File: config.mk
export PLATFORM = asap7
export DESIGN_NAME = mem_req_initiator
export DESIGN_NICKNAME = d
export VERILOG_FILES = /design/src/rtl/mem_req_initiator.sv
export SDC_FILE = /design/constraint.sdc
export NUM_CORES = 1
export LEC_CHECK = 0
export BUFFER_PORTS_ARGS = -buffer_cell BUFx3_ASAP7_75t_R
export CORE_MARGIN = 3
export CORE_UTILIZATION = 38
export CORNER = TC
export DETAILED_ROUTE_END_ITERATION = 10
export PLACE_DENSITY = 0.74
export SLEW_MARGIN = 25
export SYNTH_ARGS = -nofsm -noshare
export SYNTH_HDL_FRONTEND = slang
export SYNTH_SLANG_ARGS = --single-unit
File: constraint.sdc
# times in ps, capacitances in fF
create_clock -name clk -period 920 [get_ports clk]
set_clock_uncertainty 15 [all_clocks]
set_input_delay 46 -clock clk [delete_from_list [all_inputs] [get_ports clk]]
set_output_delay 46 -clock clk [all_outputs]
set_load 10 [all_outputs]
File: src/rtl/mem_req_initiator.sv
// Core-side initiator for one shared-memory RAM port: issues a request, decodes the
// back packet, retries failed or timed-out attempts at rising priority, reports completion.
module mem_req_initiator #(
    parameter int CORE_ID         = 0,
    parameter int MAX_RETRY       = 3,
    parameter int RSP_TIMEOUT     = 8,
    parameter int CNT_W           = 16,
    parameter int LOCAL_ADDR_BITS = 8,
    parameter int DATA_WIDTH      = 32,
    parameter int PRI_BITS        = 3,
    parameter int CORE_ID_BITS    = 2
) (
    input  logic                                        clk,
    input  logic                                        rst,
    input  logic                                        req_valid,
    output logic                                        req_ready,
    input  logic                                        req_we,
    input  logic [LOCAL_ADDR_BITS-1:0]                  req_addr,
    input  logic [DATA_WIDTH-1:0]                       req_wdata,
    input  logic [PRI_BITS-1:0]                         req_pri,
    output logic                                        ram_valid,
    output logic                                        ram_we,
    output logic [LOCAL_ADDR_BITS-1:0]                  ram_local_addr,
    output logic [PRI_BITS-1:0]                         ram_pri,
    output logic [DATA_WIDTH-1:0]                       ram_wdata,
    output logic [CORE_ID_BITS-1:0]                     ram_core_id,
    input  logic                                        rsp_valid,
    input  logic [CORE_ID_BITS+PRI_BITS+DATA_WIDTH:0]   rsp_pkt,
    output logic                                        done_valid,
    output logic                                        done_ok,
    output logic [DATA_WIDTH-1:0]                       done_rdata,
    output logic [2:0]                                  done_attempts,
    output logic [CNT_W-1:0]                            fail_cnt
);

    localparam int TMR_W = (RSP_TIMEOUT > 2) ? $clog2(RSP_TIMEOUT) : 1;

    typedef enum logic [1:0] {
        S_IDLE,
        S_ISSUE,
        S_WAIT,
        S_DONE
    } state_t;

    state_t                       state, state_n;
    logic                         lat_we;
    logic [LOCAL_ADDR_BITS-1:0]   lat_addr;
    logic [DATA_WIDTH-1:0]        lat_wdata;
    logic [PRI_BITS-1:0]          pri_cur;
    logic [2:0]                   attempts;
    logic [TMR_W-1:0]             timer;
    logic [DATA_WIDTH-1:0]        rdata;
    logic                         ok;

    logic [CORE_ID_BITS-1:0]      rsp_cid;
    logic                         rsp_succ;
    logic [DATA_WIDTH-1:0]        rsp_data;
    logic [PRI_BITS-1:0]          unused_rsp_pri;
    logic                         rsp_hit;
    logic                         attempt_fail;
    logic                         retry;
    logic                         busy;

    assign rsp_data       = rsp_pkt[DATA_WIDTH-1:0];
    assign rsp_succ       = rsp_pkt[DATA_WIDTH];
    assign unused_rsp_pri = rsp_pkt[DATA_WIDTH+PRI_BITS:DATA_WIDTH+1];
    assign rsp_cid        = rsp_pkt[CORE_ID_BITS+PRI_BITS+DATA_WIDTH:DATA_WIDTH+PRI_BITS+1];

    // A failed attempt (negative response or timeout) either re-issues or finishes not-ok.
    always_comb begin
        state_n      = state;
        rsp_hit      = 1'b0;
        attempt_fail = 1'b0;
        retry        = 1'b0;
        case (state)
            S_IDLE:  if (req_valid) state_n = S_ISSUE;
            S_ISSUE: state_n = S_WAIT;
            S_WAIT: begin
                rsp_hit = rsp_valid && (rsp_cid == CORE_ID_BITS'(CORE_ID));
                if (rsp_hit) begin
                    if (rsp_succ) state_n = S_DONE;
                    else          attempt_fail = 1'b1;
                end else if (timer == TMR_W'(RSP_TIMEOUT - 1)) begin
                    attempt_fail = 1'b1;
                end
                if (attempt_fail) begin
                    if (32'(attempts) <= MAX_RETRY) begin
                        retry   = 1'b1;
                        state_n = S_ISSUE;
                    end else begin
                        state_n = S_DONE;
                    end
                end
            end
            S_DONE:  state_n = S_IDLE;
            default: state_n = S_IDLE;
        endcase
    end

    always_ff @(posedge clk) begin
        if (rst) begin
            state     <= S_IDLE;
            lat_we    <= 1'b0;
            lat_addr  <= '0;
            lat_wdata <= '0;
            pri_cur   <= '0;
            attempts  <= '0;
            timer     <= '0;
            rdata     <= '0;
            ok        <= 1'b0;
            fail_cnt  <= '0;
        end else begin
            state <= state_n;
            if (state == S_IDLE && req_valid) begin
                lat_we    <= req_we;
                lat_addr  <= req_addr;
                lat_wdata <= req_wdata;
                pri_cur   <= req_pri;
                attempts  <= 3'd1;
            end
            if (state == S_ISSUE)     timer <= '0;
            else if (state == S_WAIT) timer <= timer + TMR_W'(1);
            if (rsp_hit) rdata <= rsp_data;
            if (attempt_fail && fail_cnt != '1) fail_cnt <= fail_cnt + CNT_W'(1);
            if (retry) begin
                if (attempts != 3'd7) attempts <= attempts + 3'd1;
                if (pri_cur != '1)    pri_cur  <= pri_cur + PRI_BITS'(1);
            end
            if (state == S_WAIT && state_n == S_DONE) ok <= rsp_hit && rsp_succ;
        end
    end

    assign busy           = (state == S_ISSUE) || (state == S_WAIT);
    assign req_ready      = (state == S_IDLE) && !rst;
    assign ram_valid      = (state == S_ISSUE);
    assign ram_we         = busy && lat_we;
    assign ram_local_addr = busy ? lat_addr : '0;
    assign ram_pri        = busy ? pri_cur : '0;
    assign ram_wdata      = busy ? lat_wdata : '0;
    assign ram_core_id    = CORE_ID_BITS'(CORE_ID);
    assign done_valid     = (state == S_DONE);
    assign done_ok        = (state == S_DONE) && ok;
    assign done_rdata     = (state == S_DONE) ? rdata : '0;
    assign done_attempts  = (state == S_DONE) ? attempts : '0;

endmodule

==> results of run 1 <==
[final cells by class]
| cell class | instances | area (sq um) | share of cell area, % |
|---|---|---|---|
| Clock buffer | 13 | 1.75 | 1.89 |
| Clock inverter | 2 | 0.146 | 0.157 |
| Inverter | 35 | 1.55 | 1.67 |
| Multi-Input combinational cell | 347 | 34.8 | 37.5 |
| Sequential cell | 101 | 29.5 | 31.8 |
| Tap cell | 98 | 2.86 | 3.08 |
| Tie cell | 2 | 0.0875 | 0.0944 |
| Timing Repair Buffer | 265 | 22.1 | 23.8 |
[metrics by stage]
| step | hold slack [ps] | power (mW) | util (%) |
|---|---|---|---|
| after global placement | 42.3 | 0.204 | 47.8 |
| after global routing | 1.06 | 0.293 | 52.1 |
| after CTS | 1.42 | 0.286 | 52.1 |
| after floorplan | 39.7 | 0.190 | - |
| after detailed placement | 43.8 | 0.204 | 47.8 |
| final | 4.24 | 0.285 | 52.1 |
[path summary, 6_finish.rpt]
| path | startpoint | end | slack (ps) | depth (start not counted) |
|---|---|---|---|---|
| setup / recovery | state[1]$_SDFF_PP0_ | ram_wdata[8] | 429 | 6 |
| hold / removal | req_pri[0] | pri_cur[0]$_SDFF_PP0_ | 4 | 4 |
| setup reg to reg | state[1]$_SDFF_PP0_ | rdata[27]$_SDFFE_PP0P_ | 534 | 5 |
| hold reg to reg | fail_cnt[3]$_SDFFE_PP0P_ | fail_cnt[3]$_SDFFE_PP0P_ | 44 | 1 |
[per-layer routing]
metal,GRT usage [%],up-vias
M2,10.7,2959
M3,11.8,327
M1,-,2252
M4,3.19,138
M7,0,-
M6,0,0
M5,4.26,0
[repair_timing]
item,CTS,global route
hold endpoints to repair,82,1
gates resized for setup,0,0
hold buffers,79,1
[worst register-to-register path, stage delays in order (launching register included)]
cell	delay, ps
DFFHQNx1	77
INVx1	39
NAND2x1	46
OR2x2	33
BUFx3	73
OA211x2	92
[registers in the layout (all words and copies together) (netlist names)]
signal / cells
lat_we: 1
rdata: 32
lat_wdata: 32
attempts: 3
timer: 3
pri_cur: 3
ok: 1
state: 2
fail_cnt: 16
lat_addr: 8
[placed cells by master (no fill, tap or decap), types with 2 or more instances in the layout]
cell type	count
NOR2x1	89
AND3x1	8
OR2x2	4
AOI211x1	3
INVx1	34
BUFx4	9
AO32x1	3
OR5x2	2
AND2x2	4
NAND3x1	3
OR4x1	7
AOI21x1	7
OA211x2	83
AO21x1	14
OR4x2	6
BUFx2	81
BUFx3	184
OA21x2	7
TIELOx1	2
OR3x1	11
INVx3	2
NAND2x1	81
DFFHQNx1	101
OAI21x1	9
[kinds of logic after synthesis]
family,after synthesis
AOI/OAI and AO/OA,128
buffers and inverters,78
DFF,101
other,1
and+or+nand+nor,219
[power by group through the flow]
stage / clock network (mW) / logic (mW) / registers [mW]
2_1_floorplan: 0 / 0.0403 / 0.149
3_3_place_gp: 0 / 0.0540 / 0.150
3_5_place_dp: 0 / 0.0545 / 0.150
4_1_cts: 0.0810 / 0.0609 / 0.144
5_1_grt: 0.0849 / 0.0632 / 0.145
6_report: 0.0795 / 0.0612 / 0.144
==> qor.yml, run 1 <==
final_layout:
  fill_cells: 821
  area_delta_synth_final_pct: 34.4
  nets: 847
  stdcell_area_sq_um: 92.7
  drive_gt1_share_pct: 51.1
  layout.cells.non_filler: 863
  n_antenna_cell: 0
worst_setup_path:
  worst-path-buf-inv: 3
  arrival_ps: 430
  crit_chain: "INVx1 -> NAND2x1 -> AND2x2 -> BUFx3 -> NOR2x1 -> BUFx3"
  cp_common_cell: "BUFx3"
  cp.required_ps: 859
  max_stage_delay_ps: 77
  crit_family: "buffers and inverters"
  start_kind: "flop"
  endpoint_kind: "primary output"
  cp_slowest_cell: "DFFHQNx1"
  crit_type: "flop to primary output"
  cp_max_fo: 45
cts:
  clock_sinks: 101
  cts_setup_buffers: 0
  cts-htree-levels: 3
  cts_buffers: 9
  clkTransAtPathRegs_ps: 30
  ctsRootBufferMaster: "BUFx4"
  clockBufferDepth: 2
  clk_latency_ps: 67
  cts_tree: "built"
placement:
  post-place-ws_ps: 520
  io_buffers: 181
  dp_hpwl_microns: 1480
  placed_cell_area_sq_um: 85.0
  gp_congestion: 0.540
  dp.cells: 768
logic_synthesis:
  synth_comb_area_leader: "simple AND/OR/NAND/NOR gates"
  yosys.area_share.simple_pct: 29.0
  syn_area_per_cell_sq_um: 0.131
  synth_seq_cells: 101
  synth_area_sq_um: 69.0
  synth_compound_area_share_pct: 21.4
  synthXorXnorAreaFrac_pct: 0
  ys_seq_area_share_pct: 42.7
  synthCells: 527
  netlist_top_cells_area: "DFFHQNx1 43%, OA211x2 14%, NOR2x1 11%, NAND2x1 10%, BUFx2 4.3%"
  async_flop_share_pct: 0
  ys.warnings.count: 1
  synthTopCellsByCount: "101 x DFFHQNx1, 89 x NOR2x1, 83 x OA211x2, 81 x NAND2x1, 41 x BUFx2"
  synth_top_area_share_pct: 42.7
  ys.flop_type: "DFFHQNx1"
  synth_cell_types: 28
  yosysMostFrequentCell: "DFFHQNx1"
  synth_top_cell_by_area: "DFFHQNx1"
  synthAdderAreaFrac_pct: 0
sta:
  fmaxAchievable_mhz: 2040
  worst_pin_slew_ps: 269
  setup_violations: 0
  fin_crit_sh_pct: 53.4
  fin_crit_ps: 491
  fin_setup_tns_ps: 0
  hold_viol_final: 0
  maxSlewHeadroom_pct: 16.0
  setup_slack_ps: 429
  slew_viol_final: 0
  grt_setup_unrepaired: "no"
die:
  start_util_pct: 38.8
  rows: 49
  fp.dieW_microns: 19.5
  die_h_microns: 19.5
  pin_count: 187
  dieArea_sq_um: 379
  core_area_sq_um: 178
drt:
  drc: 0
  ant_nets: 0
  vias_per_cell: 6.58
  routed.top_layer: "M5"
  route.m3.wl_microns: 901
  drt_iter0_drc: 189
  m4_length_microns: 203
  wirelength_m2_microns: 637
  wl_per_cell_microns: 2.27
  routed_wl_microns: 1960
  vias: 5676
  first_pass_iters: 4
pwr:
  internal_power_uw: 203
  p_clk_share_pct: 27.9
  power.density_nw_per_um2: 3070
  peakVddDrop_v: 0.00116
  seq_power_share_pct: 50.6
  power_frac_comb_pct: 21.5
  power_leakage_nw: 89.4
  power_switching_uw: 82.2
  switching_share_pct: 28.8
global_route:
  grt_pass1_wl_microns: 2970
  grtUsageTotal_pct: 6.09
  overflow: 0
  grt_max_degree: 93
  grt_pass1_vias: 5542
job:
  maxCapViolCount: 0
status:
  status: "completed"
worst_hold_path:
  min-delay-path-class: "input port to flop"
Power figures use the tool's default switching activity.
==> run 2, diff against run 1 <==
--- a/config.mk
+++ b/config.mk
@@ -5,12 +5,13 @@
 export SDC_FILE = /design/constraint.sdc
 export NUM_CORES = 1
 export LEC_CHECK = 0
+export ABC_AREA = 1
 export BUFFER_PORTS_ARGS = -buffer_cell BUFx3_ASAP7_75t_R
 export CORE_MARGIN = 3
 export CORE_UTILIZATION = 38
 export CORNER = TC
 export DETAILED_ROUTE_END_ITERATION = 10
-export PLACE_DENSITY = 0.74
+export PLACE_DENSITY = 0.76
 export SLEW_MARGIN = 25
 export SYNTH_ARGS = -nofsm -noshare
 export SYNTH_HDL_FRONTEND = slang
==> constraint.sdc (replaced) <==
# times in ps, capacitances in fF
create_clock -name clk -period 418 [get_ports clk]
set_clock_uncertainty 15 [all_clocks]
set_input_delay 20.9 -clock clk [delete_from_list [all_inputs] [get_ports clk]]
set_output_delay 20.9 -clock clk [all_outputs]
set_load 10 [all_outputs]
==> qor.yml, run 2 <==
status:
  status: "completed"  # unchanged
worst_setup_path:
  crit_type: "flop to primary output"  # unchanged
  rr_startpoint: "state[1]$_SDFF_PP0_"  # unchanged
  cp_max_fo: 41  # was 45
  worstReg2RegEnd: "lat_addr[7]$_SDFFE_PP0P_"  # was rdata[27]$_SDFFE_PP0P_
  ff2ff_setup_slack_ps: 55  # was 534 ps
  ff2ff_path_depth: 6  # was 5
  start_kind: "flop"  # unchanged
  endpoint_kind: "primary output"  # unchanged
  arrival_ps: 359  # was 430 ps
  cp.required_ps: 382  # was 859 ps
logic_synthesis:
  synth_cell_types: 23  # was 28
  synth_seq_cells: 101  # unchanged
  synthCells: 584  # was 527
  ys.flop_type: "DFFHQNx1"  # unchanged
  yosysMostFrequentCell: "DFFHQNx1"  # unchanged
  synthTopCellsByCount: "101 x DFFHQNx1, 79 x NAND2x1, 75 x NOR2x1, 68 x OA21x2, 66 x INVx1"  # was 101 x DFFHQNx1, 89 x NOR2x1, 83 x OA211x2, 81 x NAND2x1, 41 x BUFx2
  synth_area_sq_um: 72.6  # was 69.0 sq um
  synth_top_area_share_pct: 40.6  # was 42.7%
  async_flop_share_pct: 0  # unchanged
  syn_area_per_cell_sq_um: 0.124  # was 0.131 sq um
  ys_seq_area_share_pct: 40.6  # was 42.7%
  synth_top_cell_by_area: "DFFHQNx1"  # unchanged
  netlist_top_cells_area: "DFFHQNx1 41%, OA21x2 9.6%, NAND2x1 9.5%, NOR2x1 9.0%, OA211x2 6.7%"  # was DFFHQNx1 43%, OA211x2 14%, NOR2x1 11%, NAND2x1 10%, BUFx2 4.3%
  ys.warnings.count: 1  # unchanged
final_layout:
  reg.largest.list: "lat_wdata: 32 flops, rdata: 32 flops, fail_cnt: 16 flops"  # unchanged
  stdcell_area_sq_um: 108  # was 92.7 sq um
  layout_common_cells: "207 x BUFx2, 186 x BUFx3, 100 x DFFHQNx1"  # was 184 x BUFx3, 101 x DFFHQNx1, 89 x NOR2x1
  fill_cells: 895  # was 821
  drive_gt1_share_pct: 60.6  # was 51.1%
  n_antenna_cell: 0  # unchanged
  layout_commonest_cell: "BUFx2"  # was BUFx3
  area_delta_synth_final_pct: 48.6  # was 34.4%
  nets: 1041  # was 847
worst_hold_path:
  min-delay-path-class: "input port to flop"  # unchanged
  hold_start: "req_valid"  # was req_pri[0]
  holdPathEnd: "attempts[0]$_SDFF_PP0_"  # was pri_cur[0]$_SDFF_PP0_
  worstHoldPathCells: 4  # unchanged
sta:
  fin_crit_ps: 395
  maxSlewHeadroom_pct: 43.1  # was 16.0%
  setup_violations: 0  # unchanged
  grt_setup_unrepaired: "no"  # unchanged
  hold_slack_ps: 2.92  # was 4.24 ps
  hold_viol_final: 0  # unchanged
  fin_crit_sh_pct: 94.6
  slew_viol_final: 0  # unchanged
  worst_pin_slew_ps: 182  # was 269 ps
  fin_setup_tns_ps: 0  # unchanged
  fmaxAchievable_mhz: 2530
  setup_slack_ps: 22.6  # was 429 ps
placement:
  gp_congestion: 0.543  # was 0.540
  placed_cell_area_sq_um: 89.6  # was 85.0 sq um
  io_buffers: 181  # unchanged
  dp_hpwl_microns: 1500  # was 1480 microns
  post-place-ws_ps: 72.2  # was 520 ps
global_route:
  grtUsageTotal_pct: 6.27  # was 6.09%
  grt_pass1_vias: 5856  # was 5542
  overflow: 0  # unchanged
  grt_pass1_wl_microns: 3100  # was 2970 microns
  grt_max_degree: 83  # was 93
die:
  rows: 50  # was 49
  pin_count: 187  # unchanged
  fp.dieW_microns: 19.8  # was 19.5 microns
  core_area_sq_um: 186  # was 178 sq um
  dieArea_sq_um: 393  # was 379 sq um
  die_h_microns: 19.8  # was 19.5 microns
  start_util_pct: 39.1  # was 38.8%
job:
  maxCapViolCount: 0  # unchanged
drt:
  drt_iter0_drc: 105  # was 189
  routed_wl_microns: 2160  # was 1960 microns
  wl_per_cell_microns: 2.04  # was 2.27 microns
  first_pass_iters: 4  # unchanged
  vias_per_cell: 5.98  # was 6.58
  vias: 6341  # was 5676
  ant_nets: 0  # unchanged
  drc: 0  # unchanged
cts:
  clock_sinks: 101  # unchanged
  ctsRootBufferMaster: "BUFx4"  # unchanged
  cts-htree-levels: 3  # unchanged
  clockBufferDepth: 2  # unchanged
  clkTransAtPathRegs_ps: 30  # about the same
  cts_tree: "built"  # unchanged
  clk_latency_ps: 67  # about the same
  cts_buffers: 9  # unchanged
pwr:
  peakVddDrop_v: 0.00303  # was 0.00116 V
  power.density_nw_per_um2: 6880  # was 3070 nW/um^2
  total_power_uw: 743  # was 285 uW
  power_leakage_nw: 109  # was 89.4 nW
==> run 2: cell types whose count changed in the layout (fill, tap and decap cells not counted), moves of 6 or more <==
cell,change
AO21x1,-7
OR4x1,-7
NOR2x1,-15
OA211x2,-41
XOR2x2,+8
INVx1,+30
AOI21x1,+18
OR3x1,-7
BUFx2,+126
AND2x2,+39
OA21x2,+61
OR4x2,-6
==> run 2: final cells by class <==
cell class | count | area [sq um] | share of cell area, %
sequential | 101 | 29.5 | 27.3
multi-input combinational | 378 | 37.5 | 34.7
clock buffer | 16 | 3.15 | 2.92
tie | 2 | 0.0875 | 0.0811
inverter | 68 | 3.05 | 2.82
timing repair buffer | 395 | 31.8 | 29.4
tap | 100 | 2.92 | 2.70
==> run 2: worst max-delay path by stage <==
stage,to,cells after the start,from
after floorplan,ram_local_addr[0],5,state[1]$_SDFF_PP0_
final,ram_wdata[10],6,state[0]$_SDFF_PP0_
after detailed placement,fail_cnt[6]$_SDFFE_PP0P_,10,fail_cnt[0]$_SDFFE_PP0P_
after CTS,ram_wdata[20],6,state[0]$_SDFF_PP0_
after global routing,ram_wdata[3],6,state[0]$_SDFF_PP0_
after global placement,fail_cnt[6]$_SDFFE_PP0P_,10,fail_cnt[0]$_SDFFE_PP0P_
==> run 2: kinds of logic (layout without fill, tap and decap cells) <==
| kind of cell | after synthesis | after routing | synth area share [%] |
|---|---|---|---|
| other cells | 1 | 2 | 0.0602 |
| xor+xnor | 8 | 8 | 1.77 |
| simple gates | 219 | 219 | 27.1 |
| compound gates | 151 | 151 | 22.6 |
| flops | 101 | 101 | 40.6 |
| buf+inv | 104 | 479 | 7.87 |
==> run 2: metal layers <==
layer / wire length, microns / vias up / share of wire, % / GRT usage, %
M1: - / 2602 / - / -
M2: 709 / 3256 / 33 / 11.4
M3: 988 / 341 / 46 / 12.2
M4: 262 / 142 / 12 / 3.91
M5: 198 / 0 / 9.2 / 3.28
M6: 0 / 0 / 0 / 0
M7: 0 / - / 0 / 0
==> run 2: stage by stage <==
| stage | std cells | util [%] |
|---|---|---|
| floorplan | 585 | - |
| global placement | 838 | 48.2 |
| detailed placement | 838 | 48.2 |
| CTS | 1027 | 56.7 |
| global route | 1060 | 58.0 |
| finish | 1060 | 58.0 |
==> run 2: repair_timing <==
action,4_1_cts,5_1_grt
hold buffers,173,33
setup endpoints to repair,0,8
endpoints found under the hold margin,91,33
gates resized for setup,0,3
setup buffers,0,0
==> run 2: worst max-delay path: stages (launching register included) <==
cell and delay, ps:
DFFHQNx2 78, INVx1 18, NOR2x1 30, NOR2x2 31, BUFx8 47, NOR2x1 25
BUFx3 35
==> run 2: where the power goes <==
part	switching [mW]	leakage (nW)	internal, mW
sequential	0.0122	22.5	0.304
clock	0.100	4.62	0.156
combinational	0.0858	82.2	0.0843
